$ cat config.mk
export PLATFORM = ihp-sg13g2
export DESIGN_NAME = alu_share_arb_flat
export DESIGN_NICKNAME = d
export VERILOG_FILES = /design/src/rtl/alu_share_pkg.sv /design/src/rtl/alu_share_arb_if.sv /design/src/rtl/alu_core.sv /design/src/rtl/alu_share_arb.sv /design/src/flat_wrapper.sv
export SDC_FILE = /design/constraint.sdc
export NUM_CORES = 1
export LEC_CHECK = 0
export BUFFER_PORTS_ARGS = -buffer_cell sg13g2_buf_2
export CAP_MARGIN = 0
export CORE_AREA = 18 18 89 92
export CTS_CLUSTER_SIZE = 6
export DETAILED_ROUTE_END_ITERATION = 12
export DIE_AREA = 0 0 107 110
export PLACE_DENSITY = 0.85
export SETUP_SLACK_MARGIN = 0.3
export SLEW_MARGIN = 0
export SYNTH_ARGS = -nofsm -noshare
export SYNTH_HDL_FRONTEND = slang
export SYNTH_HIERARCHICAL = 1
export SYNTH_SLANG_ARGS = --single-unit
$ cat constraint.sdc
create_clock -name clk -period 1.85 [get_ports clk]
set_input_delay 0.185 -clock clk [delete_from_list [all_inputs] [get_ports clk]]
set_output_delay 0.185 -clock clk [all_outputs]
set_load 0.01 [all_outputs]
$ cat src/rtl/alu_share_pkg.sv
// alu_share_pkg: shared opcode constants and FSM state encoding for the
// shared-ALU arbiter and its combinational core.
// Optional feature macro used by the importing files: ALU_SHARE_FLAGS_EN.
package alu_share_pkg;

    localparam logic [2:0] OP_ADD = 3'b000;
    localparam logic [2:0] OP_SUB = 3'b001;
    localparam logic [2:0] OP_AND = 3'b010;
    localparam logic [2:0] OP_OR  = 3'b011;
    localparam logic [2:0] OP_SLT = 3'b100;

    typedef enum logic [1:0] {
        S_IDLE = 2'd0,
        S_EXEC = 2'd1,
        S_RESP = 2'd2
    } state_t;

endpackage

$ cat src/rtl/alu_share_arb_if.sv
// alu_share_arb_if: request/response bundle between two issuers, the
// result consumer and the shared ALU arbiter.
//   req0_*/req1_* : valid/ready request channels (op, R2, R3)
//   rsp_*         : held response channel (valid/ready, id, R1, c_out)
//   zero/ovf      : extra result flags, present only with ALU_SHARE_FLAGS_EN
// Modports: master = requesters/consumer side, slave = arbiter side.
interface alu_share_arb_if #(
    parameter int unsigned size = 4
);
    logic            req0_valid;
    logic            req0_ready;
    logic [2:0]      req0_op;
    logic [size-1:0] req0_R2;
    logic [size-1:0] req0_R3;

    logic            req1_valid;
    logic            req1_ready;
    logic [2:0]      req1_op;
    logic [size-1:0] req1_R2;
    logic [size-1:0] req1_R3;

    logic            rsp_valid;
    logic            rsp_ready;
    logic            rsp_id;
    logic [size-1:0] R1;
    logic            c_out;
`ifdef ALU_SHARE_FLAGS_EN
    logic            zero;
    logic            ovf;
`endif

    modport master (
        output req0_valid, req0_op, req0_R2, req0_R3,
        input  req0_ready,
        output req1_valid, req1_op, req1_R2, req1_R3,
        input  req1_ready,
        output rsp_ready,
        input  rsp_valid, rsp_id, R1, c_out
`ifdef ALU_SHARE_FLAGS_EN
        , input zero, ovf
`endif
    );

    modport slave (
        input  req0_valid, req0_op, req0_R2, req0_R3,
        output req0_ready,
        input  req1_valid, req1_op, req1_R2, req1_R3,
        output req1_ready,
        input  rsp_ready,
        output rsp_valid, rsp_id, R1, c_out
`ifdef ALU_SHARE_FLAGS_EN
        , output zero, ovf
`endif
    );

endinterface

$ cat src/rtl/alu_core.sv
// alu_core: purely combinational ALU (add/sub/and/or/slt), reusable by the
// ALU blocks.
//   op    : opcode (101-111 give R1=0, c_out=0)
//   R2,R3 : operands
//   R1    : result, c_out : carry out (SUB/SLT: 1 = no borrow)
//   zero, ovf : present only with ALU_SHARE_FLAGS_EN
module alu_core
    import alu_share_pkg::*;
#(
    parameter int unsigned size = 4
) (
    input  logic [2:0]      op,
    input  logic [size-1:0] R2,
    input  logic [size-1:0] R3,
    output logic [size-1:0] R1,
    output logic            c_out
`ifdef ALU_SHARE_FLAGS_EN
    ,
    output logic            zero,
    output logic            ovf
`endif
);
    logic [size:0] add_w;
    logic [size:0] sub_w;
    logic          sub_ovf;
    logic          slt;

    assign add_w   = {1'b0, R2} + {1'b0, R3};
    assign sub_w   = {1'b0, R2} + {1'b0, ~R3} + {{size{1'b0}}, 1'b1};
    assign sub_ovf = (R2[size-1] != R3[size-1]) && (sub_w[size-1] != R2[size-1]);
    // Signed less-than: sign of the difference corrected by overflow.
    assign slt     = sub_w[size-1] ^ sub_ovf;

    always_comb begin
        R1    = '0;
        c_out = 1'b0;
        case (op)
            OP_ADD: begin
                R1    = add_w[size-1:0];
                c_out = add_w[size];
            end
            OP_SUB: begin
                R1    = sub_w[size-1:0];
                c_out = sub_w[size];
            end
            OP_AND: R1 = R2 & R3;
            OP_OR:  R1 = R2 | R3;
            OP_SLT: begin
                R1    = {{(size-1){1'b0}}, slt};
                c_out = sub_w[size];
            end
            default: begin
                R1    = '0;
                c_out = 1'b0;
            end
        endcase
    end

`ifdef ALU_SHARE_FLAGS_EN
    logic add_ovf;
    assign add_ovf = (R2[size-1] == R3[size-1]) && (add_w[size-1] != R2[size-1]);
    assign zero    = (R1 == '0);

    always_comb begin
        ovf = 1'b0;
        case (op)
            OP_ADD:          ovf = add_ovf;
            OP_SUB, OP_SLT:  ovf = sub_ovf;
            default:         ovf = 1'b0;
        endcase
    end
`endif

endmodule

$ cat src/rtl/alu_share_arb.sv
// alu_share_arb: shares one registered alu_core between two requesters.
// Round-robin arbitration in IDLE, one cycle of execution in EXEC, and a held
// response in RESP until the consumer takes it (1 op / 3 cycles peak).
//   clk : rising-edge clock
//   rst : synchronous active-high reset
//   bus : alu_share_arb_if.slave (request channels, response channel)
// Optional macro ALU_SHARE_FLAGS_EN adds registered zero/ovf outputs.
module alu_share_arb
    import alu_share_pkg::*;
#(
    parameter int unsigned size = 4
) (
    input  logic          clk,
    input  logic          rst,
    alu_share_arb_if.slave bus
);
    state_t          state_q, state_d;
    logic            last_q, last_d;
    logic [2:0]      op_q, op_d;
    logic [size-1:0] a_q, a_d;
    logic [size-1:0] b_q, b_d;
    logic            id_q, id_d;
    logic            rsp_valid_q, rsp_valid_d;
    logic            rsp_id_q, rsp_id_d;
    logic [size-1:0] r1_q, r1_d;
    logic            c_out_q, c_out_d;
    logic            grant0, grant1;
    logic [size-1:0] alu_r1;
    logic            alu_c;
`ifdef ALU_SHARE_FLAGS_EN
    logic            zero_q, zero_d, ovf_q, ovf_d;
    logic            alu_zero, alu_ovf;
`endif

    alu_core #(.size(size)) u_alu (
        .op    (op_q),
        .R2    (a_q),
        .R3    (b_q),
        .R1    (alu_r1),
        .c_out (alu_c)
`ifdef ALU_SHARE_FLAGS_EN
        ,
        .zero  (alu_zero),
        .ovf   (alu_ovf)
`endif
    );

    // State and response registers
    always_ff @(posedge clk) begin
        if (rst) begin
            state_q     <= S_IDLE;
            last_q      <= 1'b1;
            op_q        <= '0;
            a_q         <= '0;
            b_q         <= '0;
            id_q        <= 1'b0;
            rsp_valid_q <= 1'b0;
            rsp_id_q    <= 1'b0;
            r1_q        <= '0;
            c_out_q     <= 1'b0;
`ifdef ALU_SHARE_FLAGS_EN
            zero_q      <= 1'b0;
            ovf_q       <= 1'b0;
`endif
        end else begin
            state_q     <= state_d;
            last_q      <= last_d;
            op_q        <= op_d;
            a_q         <= a_d;
            b_q         <= b_d;
            id_q        <= id_d;
            rsp_valid_q <= rsp_valid_d;
            rsp_id_q    <= rsp_id_d;
            r1_q        <= r1_d;
            c_out_q     <= c_out_d;
`ifdef ALU_SHARE_FLAGS_EN
            zero_q      <= zero_d;
            ovf_q       <= ovf_d;
`endif
        end
    end

    // Next-state logic
    always_comb begin
        state_d     = state_q;
        last_d      = last_q;
        op_d        = op_q;
        a_d         = a_q;
        b_d         = b_q;
        id_d        = id_q;
        rsp_valid_d = rsp_valid_q;
        rsp_id_d    = rsp_id_q;
        r1_d        = r1_q;
        c_out_d     = c_out_q;
`ifdef ALU_SHARE_FLAGS_EN
        zero_d      = zero_q;
        ovf_d       = ovf_q;
`endif
        case (state_q)
            S_IDLE: begin
                if (grant0 || grant1) begin
                    op_d    = grant1 ? bus.req1_op : bus.req0_op;
                    a_d     = grant1 ? bus.req1_R2 : bus.req0_R2;
                    b_d     = grant1 ? bus.req1_R3 : bus.req0_R3;
                    id_d    = grant1;
                    state_d = S_EXEC;
                end
            end
            S_EXEC: begin
                r1_d        = alu_r1;
                c_out_d     = alu_c;
`ifdef ALU_SHARE_FLAGS_EN
                zero_d      = alu_zero;
                ovf_d       = alu_ovf;
`endif
                rsp_id_d    = id_q;
                rsp_valid_d = 1'b1;
                state_d     = S_RESP;
            end
            S_RESP: begin
                if (bus.rsp_ready) begin
                    last_d      = rsp_id_q;
                    rsp_valid_d = 1'b0;
                    state_d     = S_IDLE;
                end
            end
            default: state_d = S_IDLE;
        endcase
    end

    // Outputs: grants only in IDLE; on a tie the requester that was not
    // served last wins.
    always_comb begin
        grant0 = 1'b0;
        grant1 = 1'b0;
        if (state_q == S_IDLE) begin
            grant0 = bus.req0_valid && (!bus.req1_valid || last_q);
            grant1 = bus.req1_valid && (!bus.req0_valid || !last_q);
        end
    end

    assign bus.req0_ready = grant0;
    assign bus.req1_ready = grant1;
    assign bus.rsp_valid  = rsp_valid_q;
    assign bus.rsp_id     = rsp_id_q;
    assign bus.R1         = r1_q;
    assign bus.c_out      = c_out_q;
`ifdef ALU_SHARE_FLAGS_EN
    assign bus.zero       = zero_q;
    assign bus.ovf        = ovf_q;
`endif

endmodule

$ cat src/flat_wrapper.sv
// flat-port wrapper written by rule: the top's interface ports become plain ports
module alu_share_arb_flat import alu_share_pkg::*;
#(
    parameter int unsigned size = 4
)
  (clk, rst, bus_req0_valid, bus_req0_op, bus_req0_R2, bus_req0_R3, bus_req0_ready, bus_req1_valid, bus_req1_op, bus_req1_R2, bus_req1_R3, bus_req1_ready, bus_rsp_ready, bus_rsp_valid, bus_rsp_id, bus_R1, bus_c_out);
  alu_share_arb_if #(.size(size)) bus_i ();
  input  logic clk;
  input  logic rst;
  input wire logic [$bits(bus_i.req0_valid)-1:0] bus_req0_valid;
  input wire logic [$bits(bus_i.req0_op)-1:0] bus_req0_op;
  input wire logic [$bits(bus_i.req0_R2)-1:0] bus_req0_R2;
  input wire logic [$bits(bus_i.req0_R3)-1:0] bus_req0_R3;
  output wire logic [$bits(bus_i.req0_ready)-1:0] bus_req0_ready;
  input wire logic [$bits(bus_i.req1_valid)-1:0] bus_req1_valid;
  input wire logic [$bits(bus_i.req1_op)-1:0] bus_req1_op;
  input wire logic [$bits(bus_i.req1_R2)-1:0] bus_req1_R2;
  input wire logic [$bits(bus_i.req1_R3)-1:0] bus_req1_R3;
  output wire logic [$bits(bus_i.req1_ready)-1:0] bus_req1_ready;
  input wire logic [$bits(bus_i.rsp_ready)-1:0] bus_rsp_ready;
  output wire logic [$bits(bus_i.rsp_valid)-1:0] bus_rsp_valid;
  output wire logic [$bits(bus_i.rsp_id)-1:0] bus_rsp_id;
  output wire logic [$bits(bus_i.R1)-1:0] bus_R1;
  output wire logic [$bits(bus_i.c_out)-1:0] bus_c_out;
  assign bus_i.req0_valid = bus_req0_valid;
  assign bus_i.req0_op = bus_req0_op;
  assign bus_i.req0_R2 = bus_req0_R2;
  assign bus_i.req0_R3 = bus_req0_R3;
  assign bus_req0_ready = bus_i.req0_ready;
  assign bus_i.req1_valid = bus_req1_valid;
  assign bus_i.req1_op = bus_req1_op;
  assign bus_i.req1_R2 = bus_req1_R2;
  assign bus_i.req1_R3 = bus_req1_R3;
  assign bus_req1_ready = bus_i.req1_ready;
  assign bus_i.rsp_ready = bus_rsp_ready;
  assign bus_rsp_valid = bus_i.rsp_valid;
  assign bus_rsp_id = bus_i.rsp_id;
  assign bus_R1 = bus_i.R1;
  assign bus_c_out = bus_i.c_out;
  alu_share_arb #(.size(size)) u_core (.clk(clk), .rst(rst), .bus(bus_i));
endmodule
==> results of run 1 <==
## final cells by class
cell class              instances  area (um^2)
multi-input cells             154         1510
inverters                      22          122
clock buffers                   5         72.6
fillers                       268         1680
clock inverters                 2         10.9
repair buffers                 51          434
tie cells                      22          160
flip-flops and latches         22         1080
## state kept, by name, indices dropped and copies added, names as in the netlist
signal and count:
u_core/b_q 4, u_core/op_q 3, u_core/bus.c_out 1, u_core/bus.rsp_id 1
u_core/id_q 1, u_core/bus.R1 4, u_core/state_q 2, u_core/a_q 4
u_core/bus.rsp_valid 1, u_core/last_q 1
## cell families (layout without fill, tap and decap cells)
family | Yosys count | in the layout
xor gates and xnor gates | 5 | 5
and+or+nand+nor | 81 | 81
AOI/OAI and AO/OA | 68 | 68
other | 1 | 22
DFF | 22 | 22
buffers and inverters | 37 | 80
## synth_stat cells, drive strengths merged
master,n,share of area
a21oi,32,0.11
a22oi,3,0.011
nand4,1,0.0037
dfrbpq,22,0.36
nor2b,5,0.015
o21ai,17,0.052
and4,3,0.015
or2,1,0.0031
nand2b,6,0.018
inv,22,0.041
nor4,3,0.011
buf,15,0.085
a21o,3,0.013
a221oi,13,0.064
nand2,36,0.088
nor2,10,0.026
xnor2,2,0.0098
and2,4,0.012
nor3,1,0.0031
and3,1,0.0043
or3,3,0.013
xor2,3,0.015
tiehi,1,0.0024
nand3,7,0.021
## per-stage QoR
| step | util | area (um^2) | setup WS [ps] | std cells | total power [mW] |
|---|---|---|---|---|---|
| detailed placement | 0.651 | 3300 | 527 | 271 | 1.14 |
| CTS | 0.668 | 3380 | 509 | 278 | 1.34 |
| finish | 0.668 | 3380 | 505 | 278 | 1.35 |
| floorplan | - | 3120 | 658 | 235 | 1.08 |
| global placement | 0.651 | 3300 | 609 | 271 | 1.13 |
| global route | 0.668 | 3380 | 356 | 278 | 1.42 |
## routing by layer
layer | part of all wire | vias up | global-route usage
Metal5 | 0 | - | 0
Metal3 | 0.42 | 44 | 0.0995
Metal2 | 0.54 | 720 | 0.170
Metal1 | - | 858 | -
Metal4 | 0.035 | 0 | 0.00239
## worst paths after layout
path,slack [ps],endpoint,depth (start not counted)
hold reg to reg,300,u_core/bus.R1[2],2
setup / recovery,510,u_core/bus.R1[2],8
hold / removal,160,u_core/bus.rsp_id,2
setup reg to reg,510,u_core/bus.R1[2],8
## critical path: stages, from the launching register on
cell and delay (ps):
dfrbpq_1 210, buf_1 170, nor2b_1 200, a22oi_1 160, and4_1 120, nor4_1 170, a21oi_1 100, nand2_1 50
a21oi_1 60
## power breakdown
group,internal (mW),switching (mW)
clock,0.103,0.105
sequential,0.718,0.0455
combinational,0.156,0.218
==> flow_summary_export.csv, run 1 <==
group,metric,value,unit
global_route,grt_util_all_layers,0.0662,
routing,via_count,1622,
timing,finalSetupViolCount,0,
routing,wl_metal4,185,um
floorplan,core_area,5070,um^2
logic_synthesis,synth-xor-area-share,0.0245,
global_route,grt_pass1_wl,8910,um
timing,holdWs,159,ps
floorplan,io-pin-count,36,
logic_synthesis,synth-compound-area-share,0.250,
routing,drtPass1Iterations,4,
logic_synthesis,synthSimpleGateAreaFrac,0.234,
worst_setup_path,rr_startpoint,"u_core/a_q[0]",
worst_setup_path,critPathMaxFanout,8,
cts,cts_made_buffers,5,
power,power.density,398,nW/um^2
layout,final_cell_mix,"nand2_1, buf_2, a21oi_1",
worst_setup_path,worstPathArrival,1420,ps
routing,drt-metal2-wl,2870,um
floorplan,die_h,110,um
place,port-buffer-count,35,
floorplan,initial_core_util,0.585,
cts,h-tree-depth,2,
logic_synthesis,synth_comb_area_leader,"compound AO/OA/AOI/OAI gates",
timing,drv_fanout,0,
outcome,status,"completed",
cts,cts-root-buf,"buf_4",
timing,worst_pin_slew,354,ps
layout,diodes,0,
worst_setup_path,required,1920,ps
routing,drc_errors,0,
worst_setup_path,worstSetupPathType,"flip-flop to flip-flop",
timing,min_period,1340,ps
logic_synthesis,ys_warn_count,5,
power,power_leakage,120,nW
worst_setup_path,endpoint_kind,"flip-flop",
routing,wire_per_inst,19.0,um
timing,slew_headroom,0.859,
cts,clk_pin_slew,50,ps
global_route,grt_antenna_before_repair,0,
logic_synthesis,ys_types,31,
power,peakVddDrop,0.00883,V
routing,drtIter0Drc,144,
worst_hold_path,worstHoldStart,"rst",
layout,area_delta_synth_final,14.1,%
worst_setup_path,cp-startpoint,"u_core/a_q[0]",
timing,fmax,744,MHz
timing,finClkSkew,6.40,ps
logic_synthesis,syn_area,2970,um^2
logic_synthesis,muxShareOfSynthArea,0,
timing,tns,0,ps
cts,clock_sinks,22,
cts,cts_setup_buffers,0,
routing,wl_metal3,2240,um
floorplan,die_area,11800,um^2
timing,hold_viol_final,0,
place,gp_congestion,0.505,
timing,finalMaxSlewViolations,0,
cts,clock_path_buffers,2,
worst_hold_path,hold_class,"input port to flip-flop",
timing,min_period_over_period,0.727,
routing,drt_wl_total,5290,um
layout,nNetsFinal,305,
cts,cts_resized,0,
global_route,grt_max_degree,9,
global_route,grt_pass1_vias,1584,
floorplan,n_tap_cell,0,
worst_setup_path,critPathLaunchType,"flip-flop",
global_route,grt-ovfl-total,0,
cts,clock_latency,190,ps
floorplan,rows,19,
run,max-cap-violations,0,
place,dp_hpwl,4300,um
logic_synthesis,avgSynthCellArea,13.9,um^2
layout,final_common_cell,"nand2_1",
layout,drive_above_1_share,0.176,
logic_synthesis,ys_seq_elements,22,
routing,avgViaCountPerCell,5.83,
cts,cts_tree,"done",
routing,ant_nets,0,
logic_synthesis,seq_area_frac_synth,0.363,
floorplan,die_x,107,um
cts,hold_buffers,0,
logic_synthesis,syn_inst,214,
timing,rsz0062_at_grt,"false",
Power figures use the tool's default switching activity.
==> inputs of run 2 (changes only) <==
- ABC_AREA: unset -> 1
- CORE_AREA: 18 18 89 92 -> 18 18 95 98
- DIE_AREA: 0 0 107 110 -> 0 0 113 116
- PLACE_DENSITY: 0.85 -> 0.74
- clock period: 1.85 -> 1.2 ns (I/O delays scaled with it)
==> run 2 against run 1 <==
  * First-iteration DRC count fell by 50%
  * Cell area is 16% higher
  * Highest routed layer unchanged
  * Via count shrank 4.8%
  * Critical path type unchanged
  * Core utilization up 1.5 points
  * Routed wire length increased by 3.0%
==> flow_summary_export.csv, run 2 <==
group,metric,value,unit
timing,rsz0062_at_grt,"true",
floorplan,die_x,113,um
power,power.density,526,nW/um^2
logic_synthesis,synth_area_leaders,"dfrbpq_1, nand2_1, nand3_1",
timing,min_period,983,ps
logic_synthesis,synth_most_common_cell,"nand2_1",
timing,drv_fanout,0,
worst_setup_path,cpLargestDelayFamily,"simple AND/OR/NAND/NOR gates",
timing,setup_slack,217,ps
logic_synthesis,ys_warn_count,5,
global_route,grt_antenna_before_repair,0,
routing,avgViaCountPerCell,4.74,
layout,diodes,0,
cts,cts_tree,"done",
cts,h-tree-depth,2,
worst_setup_path,crit_chain,"nor2_2 -> nand3_1 -> buf_8 -> buf_8 -> nand2_2 -> buf_1 -> nand2_2 -> nor2b_2 -> nor2_2",
cts,cts-root-buf,"buf_4",
logic_synthesis,syn_area,2830,um^2
timing,slew_headroom,0.928,
worst_setup_path,worstSetupPathType,"flip-flop to flip-flop",
floorplan,initial_core_util,0.490,
global_route,grt_pass1_wl,8390,um
timing,finClkSkew,8.36,ps
floorplan,die_h,116,um
outcome,status,"completed",
timing,worst_pin_slew,180,ps
run,max-cap-violations,0,
worst_setup_path,required,1290,ps
logic_synthesis,avgSynthCellArea,12.1,um^2
routing,drt_wl_total,5450,um
global_route,grt_max_degree,9,
layout,drive_above_1_share,0.368,
place,pre_cts_slack,162,ps
layout,final_cell_mix,"nand2_1, buf_2, nand2_2",
floorplan,die_area,13100,um^2
global_route,grt_pass1_vias,1548,
place,gp_congestion,0.511,
floorplan,n_tap_cell,0,
routing,ant_nets,0,
timing,finalSetupViolCount,0,
cts,clock_path_buffers,2,
logic_synthesis,ys_types,22,
timing,min_period_over_period,0.819,
cts,clock_sinks,22,
place,dp_hpwl,3850,um
place,port-buffer-count,35,
logic_synthesis,synth_top_area_frac,0.382,
logic_synthesis,ys_seq_elements,22,
worst_setup_path,critPathMaxFanout,5,
layout,final_common_cell,"nand2_1",
worst_hold_path,hold_class,"input port to flip-flop",
global_route,grt_util_all_layers,0.0565,
routing,via_count,1544,
logic_synthesis,seq_area_frac_synth,0.382,
routing,drc_errors,0,
worst_setup_path,slowest_delay,190,ps
routing,drtPass1Iterations,4,
worst_setup_path,worstPathArrival,1070,ps
logic_synthesis,synth_top_area_cell,"dfrbpq_1",
logic_synthesis,ys.flop_type,"dfrbpq_1",
worst_setup_path,critPathLaunchType,"flip-flop",
cts,clk_pin_slew,50,ps
layout,area_delta_synth_final,39.4,%
floorplan,rows,20,
logic_synthesis,synth_commonest_cells,"nand2_1, inv_1, nand3_1, dfrbpq_1, nor2_1",
routing,drtIter0Drc,72,
worst_setup_path,endpoint_kind,"flip-flop",
layout,nNetsFinal,353,
timing,tns,0,ps
power,peakVddDrop,0.00944,V
floorplan,io-pin-count,36,
worst_setup_path,path_buf_inv,3,
logic_synthesis,syn_inst,234,
timing,hold_viol_final,0,
worst_setup_path,critPathSlowestCell,"dfrbpq_2",
timing,finalMaxSlewViolations,0,
routing,wire_per_inst,16.7,um
cts,clock_latency,190,ps
power,power_leakage,139,nW
global_route,grt-ovfl-total,0,
timing,fmax,1020,MHz
floorplan,core_area,5770,um^2
cts,cts_made_buffers,5,
[run 2: where the power goes]
| part | total, mW | switching (mW) | internal [mW] |
|---|---|---|---|
| clock network | 0.318 | 0.159 | 0.158 |
| registers | 1.14 | 0.0462 | 1.09 |
| logic | 0.614 | 0.315 | 0.299 |
| total | 2.07 | 0.520 | 1.55 |
[run 2: timing repair]
| item | 4_1_cts | 5_1_grt |
|---|---|---|
| gates resized for setup | 42 | 35 |
| setup endpoints to repair | 18 | 18 |
| hold buffers | 0 | 0 |
| setup buffers | 17 | 8 |
| pin swaps | 11 | 12 |
[run 2: cell families (layout without fill, tap and decap cells)]
family | after synthesis | after routing | share of synthesized area
compound gates | 27 | 27 | 0.0873
simple gates | 143 | 143 | 0.418
buf+inv | 40 | 111 | 0.105
flops | 22 | 22 | 0.382
other cells | 1 | 22 | 0.00257
xor+xnor | 1 | 1 | 0.00514
[run 2: routing by layer]
layer,wire (um),track usage,part of all wire,vias up
Metal1,-,-,-,902
Metal5,0,0,0,-
Metal2,3070,0.134,0.56,620
Metal4,96,0,0.018,0
Metal3,2280,0.0954,0.42,22
[run 2: through the flow]
stage	instance area (um^2)	hold slack, ps	instances	util	power (mW)
floorplan	2980	173	255	-	1.48
global placement	3270	269	294	0.567	1.57
detailed placement	3270	274	294	0.567	1.58
CTS	3660	70.7	318	0.635	1.99
global route	3940	66.4	326	0.682	2.20
finish	3940	75.1	326	0.682	2.07
[run 2: final cells by class]
class	instances	area, um^2
clock buffers	5	72.6
clock inverters	2	10.9
fillers	314	1830
inverters	31	191
multi-input cells	171	1570
flip-flops and latches	22	1090
tie cells	22	160
repair buffers	73	835
[run 2: worst reg2reg max path, stage delays in order (launching register included)]
cell      delay (ps)
dfrbpq_2         190
nor2_2            60
nand3_1          120
buf_8            130
buf_8             80
nand2_2           60
buf_1             90
nand2_2           50
nor2b_2           70
nor2_2            30
[run 2: worst paths after layout]
| kind | end | cells past startpoint | startpoint | slack [ps] |
|---|---|---|---|---|
| worst max-delay path | u_core/op_q[0] | 9 | u_core/state_q[1] | 220 |
| worst min-delay path | u_core/state_q[0] | 2 | rst | 80 |
| worst max register to register | u_core/op_q[0] | 9 | u_core/state_q[1] | 220 |
| worst min register to register | u_core/bus.rsp_id | 2 | u_core/id_q | 300 |
==> inputs of run 3 (changes only) <==
- clock period: 1.2 -> 0.9 ns (I/O delays scaled with it)
==> run 3 against run 2 <==
  * The run now ends with setup timing unresolved
  * Fmax shrank 1.2%
  * Sequential cell count is the same
  * Combinational power grew 53%
==> flow_summary_export.csv, run 3 (same netlist as run 2, synthesis figures left out) <==
group,metric,value,unit
outcome,status,"complete, but fails checks",
outcome,violations,"setup timing",
floorplan,n_tap_cell,0,
run,max-cap-violations,0,
timing,min_period,995,ps
timing,finalSetupViolCount,18,
cts,clock_path_buffers,2,
power,power_leakage,125,nW
routing,avgViaCountPerCell,4.93,
worst_setup_path,worstSetupPathType,"flip-flop to flip-flop",
cts,clock_latency,190,ps
floorplan,io-pin-count,36,
timing,setup_slack,-95.4,ps
global_route,grt_max_degree,9,
global_route,use_metal4,0,
timing,fmax,1000,MHz
routing,ant_nets,0,
worst_hold_path,min_path_cells,2,
layout,drive_above_1_share,0.370,
global_route,grt-ovfl-total,0,
layout,diodes,0,
place,postPlaceCellArea,3650,um^2
timing,rsz0062_at_grt,"true",
routing,via_count,1744,
timing,min_period_over_period,1.11,
worst_setup_path,critPathMaxFanout,5,
place,dp_hpwl,4450,um
timing,tns,-1080,ps
timing,finalMaxSlewViolations,0,
global_route,use_metal3,0.0971,
global_route,grtUsagemetal2,0.170,
worst_hold_path,hold_class,"input port to flip-flop",
floorplan,rows,20,
layout,final_area,4240,um^2
floorplan,die_x,113,um
cts,cts_tree,"done",
power,peakVddDrop,0.0107,V
global_route,grt_antenna_before_repair,0,
timing,finClkSkew,4.31,ps
timing,hold_viol_final,0,
place,port-buffer-count,35,
worst_setup_path,r2r_slack,-100,ps
cts,h-tree-depth,2,
timing,slew_headroom,0.933,
power,power.density,681,nW/um^2
layout,utilization,0.735,
routing,drtPass1Iterations,4,
timing,worst_pin_slew,169,ps
worst_setup_path,regToRegEndpoint,"u_core/b_q[0]",
floorplan,core_area,5770,um^2
layout,final_cell_mix,"buf_2, buf_1, nand2_2",
place,pre_cts_slack,-52.8,ps
floorplan,die_area,13100,um^2
worst_setup_path,worstPathArrival,1080,ps
layout,final_common_cell,"buf_2",
cts,cts_made_buffers,5,
cts,clock_sinks,22,
worst_hold_path,hold_path_end,"u_core/state_q[0]",
routing,drt_wl_total,6220,um
global_route,grt_pass1_vias,1702,
global_route,busiest_layer,"Metal2",
global_route,grt_util_all_layers,0.0651,
floorplan,initial_core_util,0.490,
worst_setup_path,critPathLaunchType,"flip-flop",
global_route,grt_pass1_wl,9630,um
worst_setup_path,r2r_cells,9,
floorplan,die_h,116,um
cts,clk_pin_slew,40,ps
worst_setup_path,endpoint_kind,"flip-flop",
layout,nNetsFinal,381,
cts,hold_buffers,0,
layout,area_delta_synth_final,50.2,%
worst_hold_path,worstHoldStart,"rst",
routing,drc_errors,0,
routing,drtIter0Drc,77,
timing,drv_fanout,0,
cts,cts-root-buf,"buf_4",
place,gp_congestion,0.534,
routing,wire_per_inst,17.6,um
worst_setup_path,required,980,ps
worst_setup_path,rr_startpoint,"u_core/state_q[0]",
-- run 3: changes by cell type in the layout (fill, tap and decap cells not counted), moves of 4 or more --
cell / delta
nand2_1: -7
nand2_2: +7
buf_2: +7
inv_2: -4
buf_1: +20
-- run 3: worst max path at each step --
stage | startpoint | to | slack, ps | cells after the start
2_1_floorplan | u_core/a_q[1] | u_core/bus.c_out | -40 | 11
3_3_place_gp | u_core/b_q[1] | u_core/bus.R1[3] | -30 | 10
3_5_place_dp | u_core/b_q[2] | u_core/bus.c_out | -50 | 12
4_1_cts | u_core/state_q[1] | u_core/a_q[3] | -60 | 9
5_1_grt | u_core/b_q[1] | u_core/bus.R1[3] | -160 | 10
6_report | u_core/state_q[0] | u_core/b_q[0] | -100 | 9
-- run 3: what timing repair did --
action / 4_1_cts / 5_1_grt
setup buffers: 10 / 11
pin swaps: 4 / 13
endpoints found under the setup margin: 24 / 30
resized for setup: 17 / 40
-- run 3: final cells by class --
class / count / area [um^2]
Fill cell: 288 / 1530
Multi-Input combinational cell: 171 / 1580
Inverter: 31 / 196
Timing Repair Buffer: 101 / 1120
Tie cell: 22 / 160
Clock inverter: 2 / 10.9
Sequential cell: 22 / 1100
Clock buffer: 5 / 72.6
-- run 3: metrics by stage --
step | instances | hold slack (ps) | power (mW)
global placement | 326 | 253 | 2.23
floorplan | 255 | 140 | 2.02
finish | 354 | 52.7 | 2.89
detailed placement | 326 | 251 | 2.26
CTS | 343 | 43.5 | 2.76
global route | 354 | 44.0 | 3.05
-- run 3: routing by layer --
layer / wire [um] / vias to the layer above
Metal1: - / 962
Metal2: 3550 / 723
Metal3: 2350 / 59
Metal4: 312 / 0
Metal5: 0 / -
-- run 3: critical path: stages, from the launching register on --
cell and delay, ps:
dfrbpq_2 190, nor2_2 60, nand3_1 120, buf_8 120
buf_16 80, nand2_2 50, buf_2 90, nand2_2 40
nor2b_1 80, nor2_1 50
-- run 3: power by group --
| group | internal [mW] | switching [mW] |
|---|---|---|
| Combinational | 0.470 | 0.471 |
| Clock | 0.212 | 0.223 |
| Sequential | 1.46 | 0.0499 |
